--- src/rtl/sat_vector_driver.sv ---
// Exhaustive SAT search driver: walks vec_out through 0..2^N_IN-1, samples resp_in after SETTLE cycles per vector.
// Optional model counting via `SAT_DRV_MODEL_COUNT_EN (scan all vectors, count hits).
module sat_vector_driver #(
  parameter int N_IN   = 2,
  parameter int SETTLE = 1
) (
  input  logic            clk,
  input  logic            rst,
  input  logic            start,
  output logic [N_IN-1:0] vec_out,
  input  logic            resp_in,
  output logic            busy,
  output logic            done,
  output logic            sat,
  output logic [N_IN-1:0] sat_vec,
  output logic [N_IN:0]   sat_count,
  output logic [1:0]      o_dbg_state
);

  typedef enum logic [1:0] {S_IDLE = 2'd0, S_RUN = 2'd1, S_DONE = 2'd2} state_t;

  localparam logic [N_IN-1:0] VEC_MAX  = '1;
  localparam logic [3:0]      SETTLE_W = 4'(SETTLE);

  state_t          r_state;
  logic [3:0]      r_wcnt;
  logic [N_IN-1:0] r_vec;
  logic            r_busy;
  logic            r_done;
  logic            r_sat;
  logic [N_IN-1:0] r_sat_vec;
  logic [N_IN:0]   r_sat_count;

  // Handshake: start is a level sampled on each rising edge; it is only
  // acted on in IDLE or DONE, and ignored (not queued) while RUN.
  always_ff @(posedge clk or posedge rst) begin
    if (rst) begin
      r_state     <= S_IDLE;
      r_wcnt      <= '0;
      r_vec       <= '0;
      r_busy      <= 1'b0;
      r_done      <= 1'b0;
      r_sat       <= 1'b0;
      r_sat_vec   <= '0;
      r_sat_count <= '0;
    end else begin
      case (r_state)
        S_IDLE, S_DONE: begin
          if (start) begin
            r_state     <= S_RUN;
            r_wcnt      <= '0;
            r_vec       <= '0;
            r_busy      <= 1'b1;
            r_done      <= 1'b0;
            r_sat       <= 1'b0;
            r_sat_vec   <= '0;
            r_sat_count <= '0;
          end
        end
        S_RUN: begin
          if (r_wcnt != SETTLE_W) begin
            r_wcnt <= r_wcnt + 4'd1;
          end else begin
`ifdef SAT_DRV_MODEL_COUNT_EN
            if (resp_in) begin
              r_sat_count <= r_sat_count + 1'b1;
              r_sat       <= 1'b1;
              if (!r_sat) r_sat_vec <= r_vec;
            end
            if (r_vec == VEC_MAX) begin
              r_state <= S_DONE;
              r_done  <= 1'b1;
              r_busy  <= 1'b0;
            end else begin
              r_vec  <= r_vec + 1'b1;
              r_wcnt <= '0;
            end
`else
            if (resp_in) begin
              r_state   <= S_DONE;
              r_sat     <= 1'b1;
              r_sat_vec <= r_vec;
              r_done    <= 1'b1;
              r_busy    <= 1'b0;
            end else if (r_vec == VEC_MAX) begin
              r_state   <= S_DONE;
              r_sat     <= 1'b0;
              r_sat_vec <= '0;
              r_done    <= 1'b1;
              r_busy    <= 1'b0;
            end else begin
              r_vec  <= r_vec + 1'b1;
              r_wcnt <= '0;
            end
`endif
          end
        end
        default: r_state <= S_IDLE;
      endcase
    end
  end

  assign vec_out     = r_vec;
  assign busy        = r_busy;
  assign done        = r_done;
  assign sat         = r_sat;
  assign sat_vec     = r_sat_vec;
  assign o_dbg_state = r_state;
`ifdef SAT_DRV_MODEL_COUNT_EN
  assign sat_count = r_sat_count;
`else
  // Counter register exists but is never advanced; output is hard zero.
  assign sat_count = '0;
`endif

endmodule

--- config.mk ---
export PLATFORM = asap7
export DESIGN_NAME = sat_vector_driver
export DESIGN_NICKNAME = d
export VERILOG_FILES = /design/src/rtl/sat_vector_driver.sv
export SDC_FILE = /design/constraint.sdc
export NUM_CORES = 1
export LEC_CHECK = 0
export BUFFER_PORTS_ARGS = -buffer_cell BUFx2_ASAP7_75t_R
export CAP_MARGIN = 20
export CELL_PAD_IN_SITES_DETAIL_PLACEMENT = 0
export CELL_PAD_IN_SITES_GLOBAL_PLACEMENT = 1
export CORE_MARGIN = 1
export CORE_UTILIZATION = 42
export CORNER = TC
export DETAILED_ROUTE_END_ITERATION = 10
export PLACE_DENSITY_LB_ADDON = 0.1
export REMOVE_ABC_BUFFERS = 1
export SLEW_MARGIN = 20
export SYNTH_ARGS = -nofsm -noshare
export SYNTH_HDL_FRONTEND = slang
export SYNTH_SLANG_ARGS = --single-unit
--- constraint.sdc ---
# times in ps, capacitances in fF
create_clock -name clk -period 270 [get_ports clk]
set_input_delay 13.5 -clock clk [delete_from_list [all_inputs] [get_ports clk]]
set_output_delay 13.5 -clock clk [all_outputs]
set_load 5 [all_outputs]
* Yosys cells after proc, flatten, opt, wreduce, memory -nomap -nowiden
Index checks and enable logic that the tools add are counted.
** Cells by class
- Add/sub/neg operators :: 2
- Equal/unequal tests :: 11
- Muxes and demuxes :: 32
- Reduce and logical (&&, ||, !) cells :: 7
** Operator list (number)
- 2-to-1 mux 2 bit :: 11
- 2-to-1 mux 4 bit :: 4
- case mux 2 bit (2 select lines) :: 3
- 2-to-1 mux 1 bit :: 10
- inequality test 3 bit, second input constant :: 3
- inequality test 2 bit, second input constant :: 4
- case mux 4 bit (2 select lines) :: 1
- AND reduction 4 bit :: 2
- case mux 1 bit (2 select lines) :: 3
- AND reduction 5 bit :: 1
- adder 4 x 1 -> 4 bit, second input constant :: 1
- equality test 2 bit, second input constant :: 2
- inequality test 4 x 1 -> 1 bit, second input constant :: 1
- AND reduction 3 bit :: 1
- adder 2 x 1 -> 2 bit, second input constant :: 1
- equality test 2 x 1 -> 1 bit, second input constant :: 1
- logical NOT 2 bit :: 1
- nonzero test 2 bit :: 1
- OR reduction 2 bit :: 1
** Word-level totals
- Register bits :: 13
- Word-level logic and storage cells :: 59

* Depth between registers and ports, before layout
Gate-level depths: netlist of run 1.
- Depth in word-level cells :: 5
- Mapped depth :: 5

* Least setup slack after synthesis of run 1
Ideal clock, no wire load.
- Kind :: reg-to-reg
- From :: register r_state[1] (netlist: o_dbg_state[1])
- To :: register r_sat_vec[0] (netlist: sat_vec[0])
- Setup time :: 27.8 ps
- Data arrival time :: 194.9 ps
- Required time :: 242.2 ps
- Path slack :: 47.3 ps
- Stages on the path, launching flop included :: 6
- Path through :: DFFASRHQNx1 -> BUFx12f -> INVx8 -> OR4x1 -> OA211x2 -> OAI22x1
** On the way
- Cells in the longest elaborated chain, start to end :: 4
- Elaborated cells on any way between the ends :: 10
- Those cells by class :: eq/ne: 5; mux: 1; reduce/logical: 4
** RTL lines
- from (decl) :: RTL line 25 : state_t r_state;
- from (signal assigned) :: RTL line 38 : r_state <= S_IDLE;
- from (signal assigned) :: RTL line 50 : r_state <= S_RUN;
- from (signal assigned) :: RTL line 80 : r_state <= S_DONE;
- equality test 2 bit / logical NOT 2 bit (equally long branches) :: RTL line 47 : case (r_state)
- OR reduction 2 bit :: RTL line 47
- inequality test 2 bit (no source line) / nonzero test 2 bit (equally long branches)
- AND reduction 4 bit (no source line)
- to (signal assigned) :: RTL line 82 : r_sat_vec <= r_vec;
- to (decl) :: RTL line 31 : logic [N_IN-1:0] r_sat_vec;
Several ways; a longest one is shown, not always the timed one.
A chain may end at the register's enable or synchronous reset.

* Worst setup path after layout of run 1
- From :: register r_state[1] (netlist: o_dbg_state[1])
- To :: register r_wcnt[0]
** On the way
- Cells in the longest elaborated chain, start to end :: 4
- Elaborated cells on any way between the ends :: 10
- Those cells by class :: eq/ne: 5; mux: 1; reduce/logical: 4
** RTL lines
- equality test 2 bit / logical NOT 2 bit (equally long branches) :: RTL line 47
- OR reduction 2 bit :: RTL line 47
- inequality test 2 bit (no source line) / nonzero test 2 bit (equally long branches)
- AND reduction 4 bit (no source line)
- to (signal assigned) :: RTL line 62 : r_wcnt <= r_wcnt + 4'd1;
- to (decl) :: RTL line 26 : logic [3:0] r_wcnt;
Several ways; a longest one is shown, not always the timed one.

==> results of run 1 <==
## worst min-delay path by stage
stage,start,endpoint,depth (start not counted)
2_1_floorplan,rst,busy,1
3_3_place_gp,rst,busy,2
3_5_place_dp,rst,busy,2
4_1_cts,rst,busy,3
5_1_grt,resp_in,vec_out[0],4
6_report,resp_in,vec_out[0],4
## logic make-up after synthesis
group	count (synthesis)	synth area share
flip-flops	13	0.461
buffers and inverters	20	0.121
other	2	0.00819
AND/OR/NAND/NOR	24	0.206
AO/OA/AOI/OAI	19	0.203
## through the flow
step,setup slack [ps],instance area (um2)
after floorplan,25.9,10.8
after detailed placement,42.3,12.9
after global routing,35.1,13.4
final,41.9,13.4
after global placement,43.3,12.9
after CTS,42.3,13.4
## area by class of cell
cell class	count	area [um2]	share of cell area
clock buffer	4	0.292	0.0217
inverter	16	0.816	0.0608
multi-input combinational	43	4.37	0.326
sequential	13	4.93	0.367
tap	36	1.05	0.0782
tie	16	0.700	0.0521
timing repair buffer	17	1.27	0.0945
## metal layers
layer | track usage | vias up | wire [um] | share of wire
M2 | 0.103 | 407 | 67 | 0.35
M4 | 0.0167 | 15 | 14 | 0.074
M6 | 0 | 0 | 0 | 0
M3 | 0.114 | 40 | 99 | 0.52
M7 | 0 | - | 0 | 0
M5 | 0.0247 | 0 | 8 | 0.042
M1 | - | 307 | - | -
## state kept, by name, summed over array words and instances, names as in the netlist
name	count
sat_vec	2
o_dbg_state	2
r_wcnt	4
done	1
busy	1
vec_out	2
sat	1
## Yosys cell counts (all sizes together)
| library cell | count | area (um2) |
|---|---|---|
| AND2 | 4 | 0.350 |
| AND3 | 5 | 0.437 |
| AND4 | 2 | 0.204 |
| AND5 | 1 | 0.117 |
| AO21 | 7 | 0.612 |
| AO32 | 1 | 0.117 |
| BUF | 4 | 0.481 |
| DFFASRHQN | 13 | 4.93 |
| INV | 16 | 0.816 |
| NAND2 | 2 | 0.175 |
| NOR2 | 3 | 0.262 |
| OA21 | 1 | 0.102 |
| OA211 | 4 | 0.467 |
| OA221 | 1 | 0.233 |
| OAI21 | 3 | 0.350 |
| OAI22 | 2 | 0.292 |
| OR2 | 1 | 0.0875 |
| OR3 | 3 | 0.262 |
| OR4 | 3 | 0.306 |
| TIEHI | 1 | 0.0437 |
| TIELO | 1 | 0.0437 |
## power by group
| group | leakage, uW | internal, uW | switching (uW) |
|---|---|---|---|
| logic | 0.00637 | 91.0 | 117 |
| clock network | 0.000273 | 15.0 | 18.0 |
| registers | 0.00211 | 89.0 | 27.9 |
## worst reg2reg max path, stage delays in order (launching register included)
cell and delay, ps:
DFFASRHQNx1 85, BUFx3 38, NAND2x1 25, OA211x2 41
AO21x1 22
==> flow_summary.yaml, run 1 <==
placement:
  dpl.hpwl_um: 151
  port_buffers: 12
  gp_congestion: 0.478
  dpl.cell_count: 138
setup_path:
  critical_path_required_ps: 294
  startpoint: "o_dbg_state[1]"
  path_delay_family: "flip-flops"
  worst_r2r_path_depth: 4
  cpPeakStageDelay_ps: 85
  worst_setup_path_start_kind: "flip-flop"
  cp_max_fo: 8
  slowest_stage: "DFFASRHQNx1"
  r2r_end: "r_wcnt[0]"
  crit_buf_inv: 1
  r2r_slack_ps: 42
  worst-path-stages: 4
  endpoint_kind: "flip-flop"
  cp-endpoint: "r_wcnt[0]"
  crit_arrival_ps: 252
  r2r_start: "o_dbg_state[1]"
  path_cells: "BUFx3, NAND2x1, OA211x2, AO21x1"
  critical_path_class: "flip-flop to flip-flop"
cts:
  clkTransAtPathRegs_ps: 24
  tritoncts: "built"
  clock_sinks: 13
  cts.hold.buffers_added: 3
  cts_made_buffers: 3
  cts-root-buf: "BUFx2"
  cts_max_level: 1
  clockBufferDepth: 2
  clk_latency_ps: 41
  cts_setup_buffers: 0
  cts_resized: 0
finish:
  final_cells: 145
  area_growth_pct: 25.6
  fill_cells: 147
  drive_gt1_frac: 0.312
  final_cell_mix: "BUFx2, INVx1, DFFASRHQNx1, TIEHIx1, AO21x1"
  insertedDiodeCount: 0
  final_common_cell: "BUFx2"
  final_nets: 114
  utilization: 0.556
sta:
  finalSetupTns_ps: 0
  worst_pin_slew_ps: 112
  setup_viol: 0
  fin_hold_ws_ps: 10.5
  hold_viol_final: 0
  slew_violations: 0
  grt_setup_unrepaired: "no"
  fin_crit_sh: 0.845
  final.min_clock_period_ps: 228
  relSlewSlack: 0.651
  fin_worst_skew_ps: 2.93
  fmax_mhz: 4380
floorplan:
  rows: 18
  ioPinCount: 16
  start_util: 0.443
  fp.dieArea_um2: 49.6
  die_y_um: 7.04
  die_x_um: 7.04
  core_region_area_um2: 24.1
routing:
  vias_per_cell: 5.30
  drc: 0
  drt.antenna.violating_nets: 0
  num_vias: 769
  drt-initial-drc-count: 9
  firstDrtPassIters: 2
  wl_per_cell_um: 1.31
  wl_um: 190
run:
  drv_cap: 0
global_routing:
  grt_max_degree: 14
  grt_overflow: 0
  grt_usage: 0.0529
  grt_pass1_vias: 775
  grt_pass1_wl_um: 331
outcome:
  status: "finished, final reports clean"
synthesis:
  ys_warn_count: 1
  seq_area_frac_synth: 0.461
  syn-instance-count: 78
  ys_types: 24
  syn_area_um2: 10.7
  yosys_register_bits: 13
  avgSynthCellArea_um2: 0.137
power:
  powerDensity_nw_per_um2: 26700
  p_leak_uw: 0.00875
  p_total_uw: 358
  peakVddDrop_mv: 9.70
worst_hold_path:
  hp-class: "primary input to flip-flop"
Note: power is estimated with default switching activity, not from simulation.
==> inputs of run 2 (changes only) <==
Settings changed: ABC_AREA set to 1, CORE_UTILIZATION 42 to 44.
Clock period 270 ps to 230 ps, I/O delays scaled along.
==> run 2 against run 1 <==
  * Core utilization up 4.7 points
  * Combinational power up 110%
  * Final cell count up 30%
  * Routed wire length up 18%
  * Clock-buffer cell count unchanged
  * Fmax up 3.5%
  * Critical endpoint is now vec_out[1]
  * Largest power group unchanged
==> flow_summary.yaml, run 2 <==
finish:
  top_register: "r_wcnt"
  final_cells: 188
  drive_gt1_frac: 0.318
  area_growth_pct: 32.9
  fill_cells: 187
  largest_reg_flops: 4
  final_area_um2: 17.9
  final_common_cell: "BUFx2"
  multiInputGateArea_um2: 7.26
  insertedDiodeCount: 0
  final_nets: 153
  register_area_um2: 4.93
  final_cell_mix: "BUFx2, INVx1, BUFx3"
floorplan:
  rows: 20
  ioPinCount: 16
  fp.dieArea_um2: 56.8
  core_region_area_um2: 29.7
  die_x_um: 7.54
  start_util: 0.454
  die_y_um: 7.54
synthesis:
  syn_area_um2: 13.5
  synth-simple-area-share: 0.325
  synth_flop_cell: "DFFASRHQNx1"
  synth_top_area_frac: 0.365
  synth_comb_area_leader: "simple AND/OR/NAND/NOR gates"
  syn-instance-count: 103
  avgSynthCellArea_um2: 0.131
  seq_area_frac_synth: 0.365
  synth_compound_area_frac: 0.197
  yosys_register_bits: 13
  ys_warn_count: 1
  yosys.area_share.adder: 0
  synth-xor-area-share: 0.0119
  synth.most_common_cell: "INVx1"
  synth_common_cells: "INVx1, NOR2x1, DFFASRHQNx1"
  ys_types: 21
  yosys.area.top_type: "DFFASRHQNx1"
  synth.area.top_cells: "DFFASRHQNx1, OAI21x1, NOR2x1"
  async_reset_ff_frac: 1.00
sta:
  fin_worst_skew_ps: 3.07
  final.min_clock_period_ps: 220
  fmax_mhz: 4540
  worst_pin_slew_ps: 112
  finalSetupTns_ps: 0
  setup_viol: 0
  hold_viol_final: 0
  slew_violations: 0
  fin_crit_sh: 0.958
  relSlewSlack: 0.649
cts:
  clockBufferDepth: 2
  cts_max_level: 1
  tritoncts: "built"
  cts_made_buffers: 3
  cts-root-buf: "BUFx2"
  clock_sinks: 13
  clkTransAtPathRegs_ps: 23
  clk_latency_ps: 42
power:
  p_leak_uw: 0.0123
  peakVddDrop_mv: 14.1
  powerDensity_nw_per_um2: 33500
routing:
  firstDrtPassIters: 3
  num_vias: 895
  wl_m2_um: 98
  drc: 0
  wl_m3_um: 106
  wl_um: 225
  drt.antenna.violating_nets: 0
  wl_per_cell_um: 1.20
  wl_m4_um: 10
  drt-initial-drc-count: 1
  vias_per_cell: 4.76
setup_path:
  critical_path_class: "flip-flop to flip-flop"
  crit_arrival_ps: 247
  worst_setup_path_start_kind: "flip-flop"
  path_delay_family: "simple AND/OR/NAND/NOR gates"
  crit_top_cell: "NAND2x2"
  path_cells: "BUFx6f, INVx4, NOR2x2, NAND2x2, NAND2x2, NOR3x1, NOR2x1"
  cpPeakStageDelay_ps: 61
  critical_path_required_ps: 256
  endpoint_kind: "flip-flop"
  cp_max_fo: 6
  slowest_stage: "DFFASRHQNx1"
  crit_buf_inv: 2
placement:
  dpl.hpwl_um: 190
  dpl.cell_count: 177
  placed_area_um2: 17.0
  port_buffers: 12
  gp_congestion: 0.470
outcome:
  status: "finished, final reports clean"
global_routing:
  grt_overflow: 0
  grt_pass1_wl_um: 387
  grt_max_degree: 14
  grt_pass1_vias: 852
  grt_usage: 0.0531
worst_hold_path:
  hp-class: "primary input to flip-flop"
run:
  drv_cap: 0
run 2: cells by family (layout without fill, tap and decap cells):
kind of cell,count (synthesis),after routing
other,2,16
DFF,13,13
AOI/OAI and AO/OA,22,22
buffers and inverters,23,54
and+or+nand+nor,42,42
xor gates and xnor gates,1,1
run 2: area by class of cell:
| class | instances | area share |
|---|---|---|
| multi-input cells | 65 | 0.405 |
| flip-flops and latches | 13 | 0.275 |
| repair buffers | 31 | 0.149 |
| inverters | 19 | 0.0512 |
| tie cells | 16 | 0.0390 |
| clock buffers | 4 | 0.0162 |
| well taps | 40 | 0.0650 |
run 2: tightest hold or removal path, stage by stage:
cell     delay [ps]
BUFx2            17
INVx1            12
OR3x1            18
OAI21x1           7
run 2: through the flow:
step / total power, uW / hold slack [ps] / worst slack (ps) / util
2_1_floorplan: 449 / 17.1 / -30.6 / -
3_3_place_gp: 546 / 40.9 / 7.69 / 0.570
3_5_place_dp: 549 / 40.9 / 4.24 / 0.570
4_1_cts: 589 / 6.87 / 6.29 / 0.585
5_1_grt: 630 / 7.04 / -0.232 / 0.603
6_report: 601 / 7.63 / 9.71 / 0.603
run 2: worst paths after layout:
check	start	to	slack, ps	cells after the start
min reg2reg	busy	busy	55	1
min	resp_in	sat	8	4
max in group asynchronous	rst	vec_out[0]	196	3
max	o_dbg_state[1]	vec_out[1]	10	7
max reg2reg	o_dbg_state[1]	vec_out[1]	10	7
min in group asynchronous	rst	r_wcnt[1]	8	3
run 2: what timing repair did:
item / CTS / global route
hold buffers: 2 / 0
setup endpoints to repair: 0 / 2
endpoints found under the hold margin: 15 / 0
setup buffers: 0 / 5
gates resized for setup: 0 / 1
run 2: power breakdown:
group / switching, uW / internal (uW) / leakage [uW]
registers: 20.5 / 108 / 0.00222
clock network: 21.7 / 17.7 / 0.000273
logic: 266 / 166 / 0.00983
total: 308 / 292 / 0.0123
run 2: metal layers:
layer / vias to the layer above / track usage / share of wire
M1: 391 / - / -
M2: 472 / 0.118 / 0.44
M3: 23 / 0.101 / 0.47
M4: 9 / 0.0158 / 0.044
M5: 0 / 0.0264 / 0.040
M6: 0 / 0 / 0
M7: - / 0 / 0
==> inputs of run 3 (changes only) <==
Settings changed: CORE_ASPECT_RATIO set to 0.8.
Clock period 230 ps to 204 ps, I/O delays scaled along.
==> run 3 against run 2 <==
  * The run now ends with negative setup slack unresolved
  * Sequential share of layout area fell by 1.4 points
  * Combinational power is 26% higher
  * Final cell count up 3.2%
  * Register-to-register slack worse by 30 ps
  * Final area increased by 5.4%
  * First-iteration DRC count rose to 9.0 times the previous value
  * Non-clock buffer count is 10 higher
  * Clock skew increased by 0.59 ps
  * Die area rose by 0.24%
  * Critical path depth is the same
  * Highest routed layer unchanged
==> flow_summary.yaml, run 3 (synthesized netlist as in run 2, its figures left out) <==
sta:
  slew_violations: 0
  fin_crit_sh: 1.10
  final.min_clock_period_ps: 225
  setup_viol: 14
  worst_pin_slew_ps: 113
  fmax_mhz: 4450
  relSlewSlack: 0.646
  grt_setup_unrepaired: "yes"
  fin_worst_skew_ps: 3.66
  finalSetupTns_ps: -212
  fin_hold_ws_ps: 6.50
  fin_ws_ps: -20.8
  hold_viol_final: 0
setup_path:
  endpoint_kind: "flip-flop"
  critical_path_required_ps: 245
  worst_setup_path_start_kind: "flip-flop"
  crit_arrival_ps: 265
  critical_path_class: "flip-flop to flip-flop"
  cp_max_fo: 5
cts:
  clock_sinks: 13
  clkTransAtPathRegs_ps: 26
  tritoncts: "built"
  cts_made_buffers: 3
  clockBufferDepth: 2
  clk_latency_ps: 43
  cts_max_level: 1
  cts-root-buf: "BUFx2"
routing:
  wl_um: 253
  wl_m3_um: 124
  wl_m2_um: 98
  num_vias: 1008
  drt.antenna.violating_nets: 0
  top_layer_used: "M5"
  firstDrtPassIters: 2
  drc: 0
  vias_per_cell: 5.20
  wl_per_cell_um: 1.30
  wl_m4_um: 23
  drt-initial-drc-count: 9
finish:
  utilization: 0.633
  final_area_um2: 18.9
  top_register: "r_wcnt"
  final_cell_mix: "BUFx3, INVx1, BUFx2"
  final_common_cell: "BUFx3"
  largest_reg_flops: 4
  fill_cells: 173
  area_growth_pct: 40.2
  final_nets: 163
  drive_gt1_frac: 0.367
  insertedDiodeCount: 0
placement:
  port_buffers: 12
  placed_area_um2: 17.5
  gp_congestion: 0.471
  dpl.hpwl_um: 202
floorplan:
  ioPinCount: 16
  start_util: 0.451
  rows: 18
  fp.dieArea_um2: 57.0
  die_y_um: 6.95
  core_region_area_um2: 29.9
  die_x_um: 8.19
global_routing:
  grt_overflow: 0
  grt_pass1_vias: 1022
  grt_pass1_wl_um: 457
  grt_max_degree: 14
  grt_usage: 0.0636
run:
  drv_cap: 0
power:
  peakVddDrop_mv: 7.54
  powerDensity_nw_per_um2: 38900
  p_leak_uw: 0.0140
  p_total_uw: 737
worst_hold_path:
  hp-class: "primary input to asynchronous set/reset pin"
outcome:
  status: "finished with violations"
  violations: "negative setup slack"
-- run 3: changes by cell type in the layout (fill, tap and decap cells not counted), sizes merged --
cell,change
BUF,+10
-- run 3: power by group --
group	total, uW	switching, uW	internal, uW
Clock	45.1	25.2	19.9
Sequential	148	25.7	122
Combinational	544	315	229
-- run 3: routing by layer --
metal,vias to the layer above,GRT usage
M2,544,0.139
M1,411,-
M6,0,0
M4,11,0.0269
M5,0,0.0251
M7,-,0
M3,42,0.122
-- run 3: layout make-up --
type,count,area (um2),share of cell area
repair buffers,41,3.76,0.199
clock buffers,4,0.292,0.0154
inverters,19,0.933,0.0493
multi-input cells,65,7.26,0.384
flip-flops and latches,13,4.93,0.260
tie cells,16,0.700,0.0370
well taps,36,1.05,0.0555
-- run 3: final timing paths --
path / slack, ps / endpoint / start / cells past startpoint
worst max-delay path: -21 / vec_out[1] / o_dbg_state[0] / 7
worst min-delay path: 7 / r_wcnt[0] / rst / 3
worst max register to register: -21 / vec_out[1] / o_dbg_state[0] / 7
worst min register to register: 56 / sat / sat / 1
max in group asynchronous: 172 / o_dbg_state[1] / rst / 3
min in group clk: 8 / sat / resp_in / 4
-- run 3: stage by stage --
step / worst slack (ps) / cells
finish: -20.8 / 194
global route: -29.6 / 194
CTS: -24.2 / 191
detailed placement: -24.1 / 180
global placement: -19.4 / 180
floorplan: -56.6 / 113
-- run 3: worst max-delay path, cell delays in order (launching register included) --
cell         delay (ps)
DFFASRHQNx1          76
BUFx3                31
INVx4                 9
NAND2x2              12
AOI21x1              36
NOR2x1               27
AOI21x1              18
NOR2x1               11
-- run 3: timing repair --
item                                    4_1_cts  5_1_grt
hold endpoints to repair                     15        0
hold buffers                                  2        0
endpoints found under the setup margin       15       15
setup buffers                                 5        4
resized for setup                             5        3
pin swaps                                    14        4
